File: src/rtl/train_detector.sv
// Track-sensor front end for the level-crossing semaphore: synchronizes and
// debounces the A/B wheel sensors, tracks a train through the section, and
// produces the train-present level, travel direction and a timeout fault.
module train_detector #(
   parameter int DEBOUNCE = 4,
   parameter int HOLD_CYC = 4,
   parameter int TIMEOUT  = 1000,
   parameter int CNT_W    = 10
) (
   input  logic       clk,
   input  logic       rst_n,
   input  logic       sens_a,
   input  logic       sens_b,
   input  logic       fault_clr,
   output logic       train,
   output logic       dir,
   output logic       fault,
   output logic [2:0] state_dbg
);

   localparam int DB_W = (DEBOUNCE > 1) ? $clog2(DEBOUNCE) : 1;
   localparam logic [DB_W-1:0]  DB_LAST   = DB_W'(DEBOUNCE - 1);
   localparam logic [CNT_W-1:0] TO_LAST   = CNT_W'(TIMEOUT - 1);
   localparam logic [CNT_W-1:0] HOLD_LAST = CNT_W'(HOLD_CYC - 1);

   typedef enum logic [2:0] {
      IDLE    = 3'd0,
      OCC_AB  = 3'd1,
      OCC_BA  = 3'd2,
      EXIT_AB = 3'd3,
      EXIT_BA = 3'd4,
      HOLD    = 3'd5,
      FAULT   = 3'd6
   } state_t;

   // index 0 = A side, index 1 = B side
   logic [1:0]      s1;
   logic [1:0]      s2;
   logic [1:0]      db;
   logic [1:0]      db_d;
   logic [DB_W-1:0] dbc [2];
   logic [1:0]      rise;

   state_t          state;
   state_t          state_nx;
   logic            dir_nx;
   logic [CNT_W-1:0] cnt;
   logic            counting;

   // two-flop synchronizer for both raw sensors
   always_ff @(posedge clk or negedge rst_n) begin
      if (!rst_n) begin
         s1 <= '0;
         s2 <= '0;
      end else begin
         s1 <= {sens_b, sens_a};
         s2 <= s1;
      end
   end

   // per-sensor debounce: accept a new level only after DEBOUNCE steady cycles
   always_ff @(posedge clk or negedge rst_n) begin
      if (!rst_n) begin
         db     <= '0;
         db_d   <= '0;
         dbc[0] <= '0;
         dbc[1] <= '0;
      end else begin
         db_d <= db;
         for (int unsigned i = 0; i < 2; i++) begin
            if (s2[i] == db[i]) begin
               dbc[i] <= '0;
            end else if (dbc[i] == DB_LAST) begin
               db[i]  <= s2[i];
               dbc[i] <= '0;
            end else begin
               dbc[i] <= dbc[i] + 1'b1;
            end
         end
      end
   end

   assign rise = db & ~db_d;

   // state register, direction register and shared timeout/hold counter
   always_ff @(posedge clk or negedge rst_n) begin
      if (!rst_n) begin
         state <= IDLE;
         dir   <= 1'b0;
         cnt   <= '0;
      end else begin
         state <= state_nx;
         dir   <= dir_nx;
         if (state_nx != state || !counting) begin
            cnt <= '0;
         end else if (cnt != '1) begin
            cnt <= cnt + 1'b1;
         end
      end
   end

   // next-state and direction decode; A wins a simultaneous entry
   always_comb begin
      state_nx = state;
      dir_nx   = dir;
      counting = 1'b0;
      case (state)
         IDLE: begin
            if (rise[0]) begin
               state_nx = OCC_AB;
               dir_nx   = 1'b0;
            end else if (rise[1]) begin
               state_nx = OCC_BA;
               dir_nx   = 1'b1;
            end
         end
         OCC_AB: begin
            counting = 1'b1;
            if (cnt == TO_LAST)   state_nx = FAULT;
            else if (rise[1])     state_nx = EXIT_AB;
         end
         OCC_BA: begin
            counting = 1'b1;
            if (cnt == TO_LAST)   state_nx = FAULT;
            else if (rise[0])     state_nx = EXIT_BA;
         end
         EXIT_AB, EXIT_BA: begin
            counting = 1'b1;
            if (cnt == TO_LAST)   state_nx = FAULT;
            else if (db == 2'b00) state_nx = HOLD;
         end
         HOLD: begin
            counting = 1'b1;
            // a following train re-occupies without ever dropping train
            if (rise[0]) begin
               state_nx = OCC_AB;
               dir_nx   = 1'b0;
            end else if (rise[1]) begin
               state_nx = OCC_BA;
               dir_nx   = 1'b1;
            end else if (cnt == HOLD_LAST) begin
               state_nx = IDLE;
            end
         end
         FAULT: begin
            if (fault_clr && db == 2'b00) state_nx = IDLE;
         end
         default: state_nx = IDLE;
      endcase
   end

   assign train     = (state != IDLE);
   assign fault     = (state == FAULT);
   assign state_dbg = state;

endmodule

File: config.mk
export PLATFORM = ihp-sg13g2
export DESIGN_NAME = train_detector
export DESIGN_NICKNAME = d
export VERILOG_FILES = /design/src/rtl/train_detector.sv
export SDC_FILE = /design/constraint.sdc
export NUM_CORES = 1
export LEC_CHECK = 0
export BUFFER_PORTS_ARGS = -buffer_cell sg13g2_buf_2
export CORE_MARGIN = 24
export CORE_UTILIZATION = 53
export CTS_CLUSTER_SIZE = 5
export DETAILED_ROUTE_END_ITERATION = 8
export PLACE_DENSITY = 0.88
export SYNTH_ARGS = -nofsm -noshare
export SYNTH_HDL_FRONTEND = slang
export SYNTH_SLANG_ARGS = --single-unit
File: constraint.sdc
create_clock -name clk -period 1.25 [get_ports clk]
set_input_delay 0.0625 -clock clk [delete_from_list [all_inputs] [get_ports clk]]
set_output_delay 0.0625 -clock clk [all_outputs]
set_load 0.02 [all_outputs]
---- Yosys cells after proc, flatten, opt, wreduce, memory -nomap -nowiden ----
Cells that the tools add are included.
cells by class
  $add $sub $neg .......................... 3
  equality and inequality tests ........... 14
  muxes and demuxes ....................... 22
  bitwise operators ....................... 4
  reductions and logical operators ........ 14
operator list
  kind                                                              number
  3-bit two-way mux                                                 12
  10-bit two-way mux                                                2
  3-bit one-hot mux with 6 select lines                             1
  10-bit by 1-bit adder with 10-bit output, second input constant   1
  10-bit == test, second input constant                             1
  10-bit by 2-bit == test with 1-bit output, second input constant  1
  10-bit inequality test, second input constant                     1
  3-bit == test, second input constant                              3
  2-bit two-way mux                                                 4
  3-bit by 2-bit == test with 1-bit output, second input constant   2
  2-bit AND reduction                                               3
  5-bit OR reduction                                                1
  2-bit by 1-bit adder with 2-bit output, second input constant     2
  2-bit == test, second input constant                              2
  2-bit nonzero test                                                2
  2-bit OR reduction                                                2
  3-bit by 1-bit == test with 1-bit output, second input constant   1
  3-bit zero test                                                   1
  1-bit two-way mux                                                 3
  3-bit inequality test                                             1
  3-bit nonzero test                                                1
  2-bit bitwise AND                                                 1
  1-bit == test                                                     2
  2-bit zero test                                                   1
  5 further kinds                                                   6
storage, ports and cells
  register bits ........................... 26
  input port bits ......................... 5
  output and inout port bits .............. 6
  logic and storage cells ................. 67

---- Logic depth before layout (Yosys ltp) ----
Gate-level depths: netlist of the first run.
  depth after elaboration ................. 8
  gate-level depth with buffers ........... 8
  gate-level depth less buffers ........... 6

---- Least setup slack after synthesis of the first run ----
No wires, ideal clock.
  kind .................................... register to register
  start ................................... register cnt[8]
  end ..................................... register cnt[2]
  setup time .............................. 0.120 ns
  data arrival time ....................... 1.227 ns
  data required time ...................... 1.130 ns
  setup slack ............................. -0.097 ns
  stages on the path, launching flop included .. 8
  path through ............................ dfrbpq_1 > nand3_1 > nor4_2 > a221oi_1 > nand2b_1 > a22oi_1 > buf_4 > and4_1
on the way
  word-level cells in the longest chain between the ends .. 8
  elaborated cells on any way between the ends .. 14
  those cells by class .................... eq/ne: 4; mux: 8; reduce/logical: 2
RTL lines
  what                                                      line  source
  from (decl)                                               47    logic [CNT_W-1:0] cnt;
  from (signal assigned)                                    97    cnt <= cnt + 1'b1;
  10-bit by 2-bit == test with 1-bit output                 141   end else if (cnt == HOLD_LAST) begin
  3-bit two-way mux                                         141
  3-bit two-way mux                                         138   end else if (rise[1]) begin
  3-bit two-way mux                                         135   if (rise[0]) begin
  3-bit one-hot mux with 6 select lines                     107   case (state)
  3-bit inequality test                                     94    if (state_nx != state || !counting) begin
  1-bit logical OR                                          94
  10-bit two-way mux or 2-bit nonzero test (tied branches)  n/a
Parallel ways exist; a longest one is shown, timed or not.
A chain may end at the register's enable or synchronous reset.

---- Final worst setup path of the first run ----
  start ................................... register cnt[2]
  end ..................................... register cnt[1]
Same word-level chain as after synthesis.

==> results.md, run 1 <==
- The share of layout cells above drive strength 1 is 17.0%.
- The flop and latch count out of synthesis is 26.
- Entering global routing, the biggest net connects 9 pins.
- In the post-synthesis netlist, the biggest area contributors are sg13g2_dfrbpq_1 51%, sg13g2_nor2_1 3.8%, sg13g2_and3_1 3.6%.
- In the finished design, the share of the clock period the worst path needs comes to 115%.
- The area share of the largest cell type after synthesis is 50.9%.
- The type of destination of the critical path is a flop.
- The tightest min-delay check is of the input pin to asynchronous set/reset pin type.
- The violation count after the first detailed-routing iteration is 123.
- The number of nets handed over by synthesis was 151.
- By startpoint and endpoint, the worst setup path is classified as flop to flop.
- The detailed-route wire length per cell is 22.9 um.
- Of all nets on the critical path, the largest fanout is 3.
- The final non-filler cell area is 3040 um^2.
- 11 I/O pins were placed.
- The die width is 117 um.
- The count of endpoints failing hold in the final timing report is 0.
- Across every metal layer, demand over resource in global routing totals 4.89%.
- Summed over all layers, the global routing overflow is 0.
- Once placement finished, the instance area stood at 2870 um^2.
- The die outline area is 13600 um^2.
- The standard cell core area is 4410 um^2.
- Registers are responsible for 51.9% of the overall power.
- In this run the critical register-to-register path is captured at cnt[1]$_DFFE_PN0P_.
- Routability-driven placement finished with a final weighted congestion of 0.567.
- Of all cell types, the one taking the most synthesized area is sg13g2_dfrbpq_1.
- Wire segments on Metal4 add up to 318 um in the final route.
- The H-tree generated during clock tree synthesis spans 2 levels.
- Setup repair after global routing could not meet its margin everywhere.
- Power spread over the standard cell area amounts to 950 nW/um^2.
- The initial antenna violation count is 0.
- Counting I/O delays and the setup requirement, the final critical path takes 1430 ps.
- The largest buffer count on any clock path is 2.
- The synthesized cell area is 2500 um^2.
- The analysis attributes to cell leakage a power of 103 nW.
- The number of different library cells in the post-synthesis netlist is 28.
- In this run the core area contains 17 standard-cell rows.
- The first TritonRoute pass finished after 4 iterations.
- The proportion of total power due to net switching is 30.9%.
- The post-detailed-route DRC marker count is 0.
- Hold is met by 95.3 ps.
- The cell chosen for the clock root is sg13g2_buf_2.
- The share of power burned in combinational logic is 39.4%.
- The clock transition at the register clock pins on the worst setup and hold paths after CTS is 80 ps.
- In this run the power spent charging and discharging nets is 0.893 mW.
- After synthesis, flip-flops and latches occupy 50.9% of the total area.
- By instance count, the leading cell after synthesis is sg13g2_dfrbpq_1.
- The highest metal layer carrying signal wires in the routed design is Metal5.
- The CTS buffer count is 5.
- The clock tree from TritonCTS is built.
- Among all flip-flop cells after synthesis, the most frequent one is sg13g2_dfrbpq_1.
- At the end of the flow, the number of nets in the layout was 211.
- The peak supply drop is 16.4 mV.
- The fmax is 699 MHz.
- The initial cell density of the core is 56.8%.
- The pre-CTS worst setup slack is -109 ps.
- After legalization and detailed placement, the total HPWL measured 3.59 mm.
- The number of pins exceeding their max-slew limit in the final report came to 0.
- The final layout contains routed wiring with a total length of 4.72 mm.
- In this run the tightest slew margin relative to its limit is 90.9%.
- The flow ran to the end, but the final reports show violations.
- The number of antenna diodes in the final layout is 0.
- The Metal2 wire length is 2.47 mm.
- In the routed layout, each cell is associated on average with a via count of 6.34.
- Setup violations remaining at the end of the flow were counted as 10.
- During placement, the flow inserted port buffers numbering 10.
- The pin slew with the least headroom to its limit is 227 ps.
- Summing over every cut layer, the via total after detailed routing is 1307.
- The clock skew after layout is 6.30 ps.
- The floorplan step set the die height to 117 um.
- The clock share of power is 8.7%.
- The required time at the worst-slack endpoint is 1340 ps.
- Counting every instance in the synthesized netlist gives 146.
- The final reports fail on negative setup slack.
- The worst reg2reg path depth is 9.
- The number of max-fanout violations in the final report is 0.
- The critical path launch point type is a flop.
- For this run, the number of Yosys warnings is 1.
- The via count of the first global-routing pass came to 1279.
- The total number of clock tree sinks is 26.
- Max-cap violations in this run came to 0.
- The mean instance size in the synthesized netlist is 17.1 um^2.
- The minimum setup slack among reg-to-reg paths is -180 ps.
- The final antenna-violating net count is 0.
- The sum of Metal3 wire segment lengths after detailed routing is 1.92 mm.
- By count the netlist is led by 26 x sg13g2_dfrbpq_1, 13 x sg13g2_nor2_1, 11 x sg13g2_nand2_1, 9 x sg13g2_a21oi_1, 9 x sg13g2_o21ai_1.
- The signed area change from the synthesized netlist to the final layout is 21.4%.
- The setup slack of the critical path after layout is -181 ps.
- The later-pin clock latency in the skew report is 200 ps.
- The startpoint of the lowest-slack register-to-register path is cnt[2]$_DFFE_PN0P_.
- The first global-routing pass estimated 7.67 mm of wire.
- For this floorplan the total number of well-tap instances is 0.
- The internal portion of the total power is 2.00 mW.
- For the worst setup path, the data arrival time is 1520 ps.
[per-stage QoR]
step	TNS [ps]	std cells	util [%]	power, mW
6_report	-1230	206	68.9	2.89
5_1_grt	-2270	206	68.9	3.07
4_1_cts	-994	204	68.0	2.87
3_5_place_dp	-888	192	65.2	2.61
3_3_place_gp	-217	192	65.2	2.56
2_1_floorplan	-294	146	-	2.21
[layer usage]
| layer | vias up | GRT usage, % |
|---|---|---|
| Metal1 | 664 | - |
| Metal2 | 592 | 12.8 |
| Metal3 | 49 | 7.04 |
| Metal4 | 2 | 0.476 |
| Metal5 | - | 0 |
[cells in the final DEF (no fill, tap or decap), drive strengths merged, types with 6 or more instances in the layout]
master and count:
a21oi 9, and3 7, and4 6, buf 61, dfrbpq 26, inv 9
nand2 11, nand2b 8, nand3 6, nor2 13, o21ai 9
[flip-flops by register name, indices dropped and copies added (netlist names)]
register   cells
cnt           10
db             2
db_d           2
dbc            4
dir            1
s1             2
s2             2
state_dbg      3
[area by class of cell]
class / instances / area, um^2
Timing Repair Buffer: 58 / 492
Clock inverter: 2 / 10.9
Sequential cell: 26 / 1280
Fill cell: 207 / 1370
Clock buffer: 5 / 45.4
Inverter: 7 / 38.1
Multi-Input combinational cell: 108 / 1170
[worst max-delay path by stage]
stage | from | to | slack, ps | cells after the start
finish | cnt[2]$_DFFE_PN0P_ | cnt[1]$_DFFE_PN0P_ | -180 | 9
global route | cnt[2]$_DFFE_PN0P_ | cnt[1]$_DFFE_PN0P_ | -260 | 9
CTS | cnt[0]$_DFFE_PN0P_ | cnt[2]$_DFFE_PN0P_ | -120 | 8
detailed placement | cnt[2]$_DFFE_PN0P_ | cnt[2]$_DFFE_PN0P_ | -110 | 8
global placement | cnt[4]$_DFFE_PN0P_ | cnt[6]$_DFFE_PN0P_ | -30 | 7
floorplan | cnt[1]$_DFFE_PN0P_ | cnt[4]$_DFFE_PN0P_ | -50 | 7
[cell families after synthesis]
family,after synthesis,synth area share (%)
AND/OR/NAND/NOR,69,27.2
XOR/XNOR,6,3.48
buffers and inverters,12,3.55
multiplexers,4,2.90
flip-flops,26,50.9
AO/OA/AOI/OAI,29,11.9
[power by group through the flow]
stage | Combinational (mW) | Clock (mW) | Sequential [mW]
after floorplan | 0.676 | 0 | 1.53
after global placement | 1.06 | 0 | 1.50
after detailed placement | 1.10 | 0 | 1.52
after CTS | 1.11 | 0.261 | 1.49
after global routing | 1.27 | 0.295 | 1.51
final | 1.14 | 0.253 | 1.50
[critical path, stage by stage (launching register included)]
cell	delay (ps)
sg13g2_dfrbpq_2	220
sg13g2_nand3_1	160
sg13g2_buf_1	100
sg13g2_buf_1	70
sg13g2_buf_1	90
sg13g2_nor2_1	120
sg13g2_nand3_1	130
sg13g2_o21ai_1	170
sg13g2_xnor2_1	120
sg13g2_and3_1	130
[repair_timing]
action	in CTS	in global routing
hold buffers	2	0
setup buffers	3	2
hold endpoints to repair	2	0
resized for setup	3	5
pin swaps	4	9
setup endpoints to repair	10	10
(Power assumes the default switching activity.)
==> run 2, diff against run 1 <==
Settings changed: CORE_UTILIZATION 53 to 35, CTS_BUF_LIST set to sg13g2_buf_16, CTS_CLUSTER_DIAMETER set to 150, PLACE_DENSITY 0.88 to 0.65.
==> results.md, run 2 (synthesis results as in run 1) <==
- The die outline area is 17600 um^2 (was 13600 um^2).
- The violation count after the first detailed-routing iteration was 91 (was 123).
- The clock transition at the register clock pins on the worst setup and hold paths after CTS is 20 ps (was 80 ps).
- The cell with the biggest individual delay on the critical path is sg13g2_and4_1 (was sg13g2_dfrbpq_2).
- The destination of the critical timing path is cnt[6]$_DFFE_PN0P_ (was cnt[1]$_DFFE_PN0P_).
- The share of layout cells above drive strength 1 is 14.7% (was 17.0%).
- The diode insertion count for antenna repair came to 0 (unchanged).
- The final worst-path cycle share came to 110% (was 115%).
- The total number of clock tree sinks is 26 (unchanged).
- The initial antenna violation count is 0 (unchanged).
- The standard cell core area was 6710 um^2 (was 4410 um^2).
- The proportion of power drawn by flip-flops and latches was 42.1% (was 51.9%).
- The net switching component of the power is 0.995 mW (was 0.893 mW).
- Leading cell types in the layout, fill and taps excluded: 56 x sg13g2_buf_1, 22 x sg13g2_dfrbpq_1, 20 x sg13g2_buf_2, 12 x sg13g2_nor2_1, 11 x sg13g2_nand2_1 (was 35 x sg13g2_buf_1, 25 x sg13g2_buf_2, 22 x sg13g2_dfrbpq_1, 13 x sg13g2_nor2_1, 11 x sg13g2_nand2_1).
- The H-tree level count is 2 (unchanged).
- The total negative slack is -947 ps (was -1230 ps).
- The detailed-route wire length per cell is 22.0 um (was 22.9 um).
- The number of flip-flops in the largest register is 10 (unchanged).
- The CTS buffer count is 5 (unchanged).
- The worst hold path begins at sens_b.
- The required time at the worst-slack endpoint is 1260 ps (was 1340 ps).
- The total number of placement rows came to 21 (was 17).
- The later-pin clock latency in the skew report is 130 ps (was 200 ps).
- The share of power burned in combinational logic is 34.8% (was 39.4%).
- The final antenna-violating net count is 0 (unchanged).
- The via count of the first global-routing pass is 1397 (was 1279).
- The initial cell density of the core is 37.3% (was 56.8%).
- The total setup violations reported at the end of the flow is 10 (unchanged).
- The cts-stage hold buffer count is 0 (was 2).
- The vertical extent of the die was 133 um (was 117 um).
- Outcome: finished, violations left (unchanged).
- The number of primary I/O pins is 11 (unchanged).
- The highest-utilization routing layer at the global route stage is Metal2 (unchanged).
- The routability congestion estimate is 0.481 (was 0.567).
- The global-route Metal3 utilization is 5.86% (was 7.04%).
- The largest net degree at the start of global routing is 9 (unchanged).
- The global-route Metal4 utilization came to 0.287% (was 0.476%).
- The final worst hold slack was 15.8 ps (was 95.3 ps).
- The utilization after layout is 49.3% (was 68.9%).
- The type of destination of the critical path is a flop (unchanged).
- The total via count after detailed routing is 1395 (was 1307).
- The path class of the lowest-slack min-delay path is input pin to flop (was input pin to asynchronous set/reset pin).
- The proportion of total power due to net switching is 28.0% (was 30.9%).
- The cell count after placement is 209 (was 192).
- RSZ-0062 raised after global routing: yes (unchanged).
- The pre-CTS worst setup slack is -104 ps (was -109 ps).
- The worst reg2reg path endpoint is cnt[6]$_DFFE_PN0P_ (was cnt[1]$_DFFE_PN0P_).
- The register bank with the most flops is cnt (unchanged).
- The startpoint of the lowest-slack register-to-register path is cnt[2]$_DFFE_PN0P_ (unchanged).
- The leading cell type in the layout, fill and taps excluded is sg13g2_buf_1 (unchanged).
- The placed wire-length estimate after detailed placement is 3.93 mm (was 3.59 mm).
- The signed area change from the synthesized netlist to the final layout is 32.0% (was 21.4%).
- The clock skew after layout came to 1.41 ps (was 6.30 ps).
- The critical setup path kind is flop to flop (unchanged).
- The headroom to the max-slew limit came to 90.0% (was 90.9%).
- The total global-route track usage is 3.99% (was 4.89%).
- The total power after layout is 3.55 mW (was 2.89 mW).
- The critical path launch point type is a flop (unchanged).
- The count of endpoints failing hold in the final timing report is 0 (unchanged).
- The final non-filler cell area came to 3310 um^2 (was 3040 um^2).
- The number of max-fanout violations in the final report is 0 (unchanged).
- The die width is 133 um (was 117 um).
- The largest buffer count on any clock path is 2 (unchanged).
- The critical path's largest stage delay is 210 ps (was 220 ps).
- The post-placement cell area is 2980 um^2 (was 2870 um^2).
- Cells along the critical path: nor4_1, and4_1, a221oi_1, or3_1, a22oi_1, buf_2, and4_1 (was nand3_1, buf_1, buf_1, buf_1, nor2_1, nand3_1, o21ai_1, xnor2_1, and3_1).
- The filler-free cell count of the finished design is 225 (was 206).
- The power per unit of standard cell area came to 1080 nW/um^2 (was 950 nW/um^2).
- The number of vias per cell after detailed routing is 6.20 (was 6.34).
- The number of maximum-capacitance violations is 0 (unchanged).
- The setup slack of the critical path after layout is -122 ps (was -181 ps).
- The post-layout net count is 229 (was 211).
- The pin slew with the least headroom to its limit is 252 ps (was 227 ps).
- The fmax is 729 MHz (was 699 MHz).
- The count of input and output buffers is 10 (unchanged).
- The leftover overflow at the end of global routing was 0 (unchanged).
- The number of pins exceeding their max-slew limit in the final report is 0 (unchanged).
- The tap cell count came to 0 (unchanged).
- The clock share of power is 23.2% (was 8.7%).
- The peak supply drop is 6.91 mV (was 16.4 mV).
- The worst reg2reg path depth is 7 (was 9).
- Failing checks: negative setup slack (unchanged).
- The launching instance or port of the critical path was cnt[2]$_DFFE_PN0P_ (unchanged).
- The worst path arrival time was 1380 ps (was 1520 ps).
- The final wirelength is 4.96 mm (was 4.72 mm).
- The clock tree from TritonCTS is built (unchanged).
- The cell type with the highest occurrence count on the critical path is sg13g2_and4_1 (was sg13g2_buf_1).
- The minimum setup slack among reg-to-reg paths was -120 ps (was -180 ps).
- The global-route wire length before repair came to 8.18 mm (was 7.67 mm).
- The final period demand of the worst path is 1370 ps (was 1430 ps).
- The global-route Metal2 utilization is 10.4% (was 12.8%).
- The largest driver fanout on the critical path is 5 (was 3).
- The cell internal power dissipation is 2.56 mW (was 2.00 mW).
- The reported leakage power is 232 nW (was 103 nW).
- The cell chosen for the clock root is sg13g2_buf_16 (was sg13g2_buf_2).
- The post-detailed-route DRC marker count is 0 (unchanged).
- The number of search-and-repair iterations in the first detailed-routing pass was 4 (unchanged).
## run 2: critical path: cells and delay by family (launching register included)
family	cells	cell delay, ps
compound gates	2	210
buf+inv	1	130
flops	1	190
simple gates	4	720
## run 2: power by group through the flow
stage | Sequential [mW] | Clock, mW | Combinational (mW)
floorplan | 1.53 | 0 | 0.676
global placement | 1.50 | 0 | 1.15
detailed placement | 1.50 | 0 | 1.18
CTS | 1.50 | 0.837 | 1.21
global route | 1.52 | 0.863 | 1.38
finish | 1.50 | 0.823 | 1.24
## run 2: how the worst min path moves through the flow
| stage | cells past startpoint | slack [ps] | endpoint |
|---|---|---|---|
| 2_1_floorplan | 0 | 90 | s1[0]$_DFF_PN0_ |
| 3_3_place_gp | 1 | 150 | s1[1]$_DFF_PN0_ |
| 3_5_place_dp | 1 | 150 | s1[1]$_DFF_PN0_ |
| 4_1_cts | 1 | 9 | s1[1]$_DFF_PN0_ |
| 5_1_grt | 1 | 9 | s1[1]$_DFF_PN0_ |
| 6_report | 1 | 20 | s1[1]$_DFF_PN0_ |
## run 2: layout make-up
| cell class | count | area, um^2 |
|---|---|---|
| multi-input cells | 108 | 1160 |
| inverters | 7 | 38.1 |
| clock inverters | 3 | 16.3 |
| repair buffers | 76 | 588 |
| fillers | 389 | 3400 |
| clock buffers | 5 | 227 |
| flip-flops and latches | 26 | 1280 |
## run 2: layer usage
| layer | up-vias | wire, um |
|---|---|---|
| Metal5 | - | 20 |
| Metal4 | 3 | 412 |
| Metal3 | 74 | 2100 |
| Metal2 | 617 | 2430 |
| Metal1 | 701 | - |
## run 2: timing repair
item,4_1_cts,5_1_grt
hold endpoints to repair,0,0
endpoints found under the setup margin,10,10
resized for setup,3,3
setup buffers,6,2
pin swaps,5,3
==> run 3, diff against run 2 <==
Settings changed: CORE_ASPECT_RATIO set to 1.25, REMOVE_ABC_BUFFERS set to 1.
==> results.md, run 3 (synthesis results as in run 1) <==
- Outcome: finished, violations left (unchanged).
- Failing checks: negative setup slack (unchanged).
- The peak supply drop is 10.2 mV (was 6.91 mV).
- The vertical extent of the die is 143 um (was 133 um).
- The post-detailed-route DRC marker count is 0 (unchanged).
- The post-layout net count was 231 (was 229).
- The global-route wire length before repair was 8.31 mm (was 8.18 mm).
- The placed wire-length estimate after detailed placement is 3.66 mm (was 3.93 mm).
- The number of max-fanout violations in the final report is 0 (unchanged).
- The setup slack of the critical path after layout is -121 ps (was -122 ps).
- The number of vias per cell after detailed routing was 6.25 (was 6.20).
- The number of primary I/O pins is 11 (unchanged).
- The CTS buffer count was 5 (unchanged).
- The number of maximum-capacitance violations is 0 (unchanged).
- The die width is 124 um (was 133 um).
- Leading cell types in the layout, fill and taps excluded: 56 x sg13g2_buf_1, 22 x sg13g2_buf_2, 21 x sg13g2_dfrbpq_1, 11 x sg13g2_nor2_1, 11 x sg13g2_nand2_1 (was 56 x sg13g2_buf_1, 22 x sg13g2_dfrbpq_1, 20 x sg13g2_buf_2, 12 x sg13g2_nor2_1, 11 x sg13g2_nand2_1).
- The source of the worst hold timing path is sens_b (unchanged).
- The sum of Metal3 wire segment lengths after detailed routing came to 1.90 mm (was 2.10 mm).
- The reported leakage power is 236 nW (was 232 nW).
- The leading cell type in the layout, fill and taps excluded is sg13g2_buf_1 (unchanged).
- The path class of the lowest-slack min-delay path is input pin to flop (unchanged).
- The final wirelength came to 5.03 mm (was 4.96 mm).
- The startpoint of the lowest-slack register-to-register path is cnt[3]$_DFFE_PN0P_ (was cnt[2]$_DFFE_PN0P_).
- The clock tree from TritonCTS is built (unchanged).
- The H-tree level count came to 2 (unchanged).
- The minimum setup slack among reg-to-reg paths is -120 ps (about the same).
- The largest net degree at the start of global routing is 9 (unchanged).
- The leftover overflow at the end of global routing was 0 (unchanged).
- The tap cell count came to 0 (unchanged).
- The pre-CTS worst setup slack is -147 ps (was -104 ps).
- The register bank with the most flops was cnt (unchanged).
- The clock transition at the register clock pins on the worst setup and hold paths after CTS is 20 ps (about the same).
- The clock skew after layout was 2.24 ps (was 1.41 ps).
- RSZ-0062 raised after global routing: yes (unchanged).
- The largest driver fanout on the critical path is 4 (was 5).
- The critical path launch point type is a flop (unchanged).
- The number of search-and-repair iterations in the first detailed-routing pass was 4 (unchanged).
- The total global-route track usage is 4.19% (was 3.99%).
- The total number of clock tree sinks was 26 (unchanged).
- The worst path arrival time is 1390 ps (was 1380 ps).
- The routability congestion estimate is 0.515 (was 0.481).
- The final antenna-violating net count is 0 (unchanged).
- The number of pins exceeding their max-slew limit in the final report is 0 (unchanged).
- The total number of placement rows is 24 (was 21).
- The pin slew with the least headroom to its limit came to 277 ps (was 252 ps).
- The required time at the worst-slack endpoint is 1260 ps (about the same).
- The type of destination of the critical path is a flop (unchanged).
- The total via count after detailed routing was 1413 (was 1395).
- The Metal4 wire length is 364 um (was 412 um).
- The total setup violations reported at the end of the flow is 10 (unchanged).
- The fmax is 729 MHz (about the same).
- The diode insertion count for antenna repair was 0 (unchanged).
- The standard cell core area is 6840 um^2 (was 6710 um^2).
- The cell chosen for the clock root is sg13g2_buf_16 (unchanged).
- The final period demand of the worst path was 1370 ps (about the same).
- The Metal2 wire length came to 2.77 mm (was 2.43 mm).
- The detailed-route wire length per cell was 22.3 um (was 22.0 um).
- The violation count after the first detailed-routing iteration is 150 (was 91).
- The final worst-path cycle share is 110% (about the same).
- The largest buffer count on any clock path came to 2 (unchanged).
- The initial cell density of the core is 36.6% (was 37.3%).
- The count of endpoints failing hold in the final timing report was 0 (unchanged).
- The via count of the first global-routing pass was 1375 (was 1397).
- The critical setup path kind is flop to flop (unchanged).
- The count of input and output buffers is 10 (unchanged).
- The share of layout cells above drive strength 1 is 19.0% (was 14.7%).
- The total negative slack came to -1000 ps (was -947 ps).
- The cts-stage hold buffer count is 0 (unchanged).
- The power per unit of standard cell area is 1070 nW/um^2 (was 1080 nW/um^2).
- The later-pin clock latency in the skew report is 130 ps (about the same).
- The headroom to the max-slew limit is 88.9% (was 90.0%).
- The launching instance or port of the critical path is cnt[3]$_DFFE_PN0P_ (was cnt[2]$_DFFE_PN0P_).
- The number of flip-flops in the largest register is 10 (unchanged).
- The initial antenna violation count is 0 (unchanged).
- The die outline area was 17600 um^2 (about the same).
- The signed area change from the synthesized netlist to the final layout came to 34.4% (was 32.0%).
run 3: cell types whose count changed in the layout (fill, tap and decap cells not counted), moves of 2 or more:
cell            previous run  this run
sg13g2_a21oi_1             9         6
sg13g2_a21oi_2             0         3
sg13g2_nor4_2              2         4
sg13g2_nor4_1              2         0
sg13g2_buf_2              20        22
run 3: worst paths after layout:
path                                           to  cells after the start
setup / recovery               cnt[4]$_DFFE_PN0P_                      7
hold / removal                    s1[1]$_DFF_PN0_                      1
setup reg to reg               cnt[4]$_DFFE_PN0P_                      7
hold reg to reg                   s2[1]$_DFF_PN0_                      0
max in group asynchronous  state_dbg[2]$_DFF_PN0_                      2
min in group asynchronous        dbc[2]$_DFF_PN0_                      1
run 3: power by group:
| group | internal, mW | total [mW] | switching [mW] |
|---|---|---|---|
| Combinational | 0.578 | 1.26 | 0.679 |
| Clock | 0.587 | 0.827 | 0.240 |
| Sequential | 1.41 | 1.51 | 0.0933 |
run 3: metal layers:
layer / track usage [%] / vias to the layer above / share of wire (%)
Metal1: - / 704 / -
Metal2: 12.0 / 648 / 55
Metal3: 5.31 / 61 / 38
Metal4: 0.487 / 0 / 7.2
Metal5: 0 / - / 0
run 3: layout make-up:
cell class	instances	area (um^2)
repair buffers	78	606
clock inverters	2	10.9
fillers	398	3470
clock buffers	5	227
flip-flops and latches	26	1280
inverters	7	38.1
multi-input cells	108	1200
run 3: what timing repair did:
action / CTS / global route
setup endpoints to repair: 10 / 10
setup buffers: 10 / 3
pin swaps: 13 / 8
resized for setup: 10 / 12
run 3: critical path, cell delays in order, from the launching register on:
cell and delay [ps]:
sg13g2_dfrbpq_1 190, sg13g2_or2_1 140, sg13g2_nor4_2 200, sg13g2_a221oi_1 150, sg13g2_nand2b_1 130, sg13g2_a22oi_1 150, sg13g2_buf_2 140, sg13g2_and4_1 150
run 3: stage by stage:
step | utilization [%] | hold WS [ps] | power (mW) | std cells | instance area (um^2)
CTS | 48.4 | 5.13 | 3.56 | 224 | 3310
detailed placement | 43.3 | 154 | 2.64 | 207 | 2960
finish | 49.2 | 15.1 | 3.59 | 226 | 3370
global placement | 43.3 | 154 | 2.61 | 207 | 2960
global route | 49.2 | 3.21 | 3.78 | 226 | 3370
floorplan | - | 94.7 | 2.13 | 141 | 2450
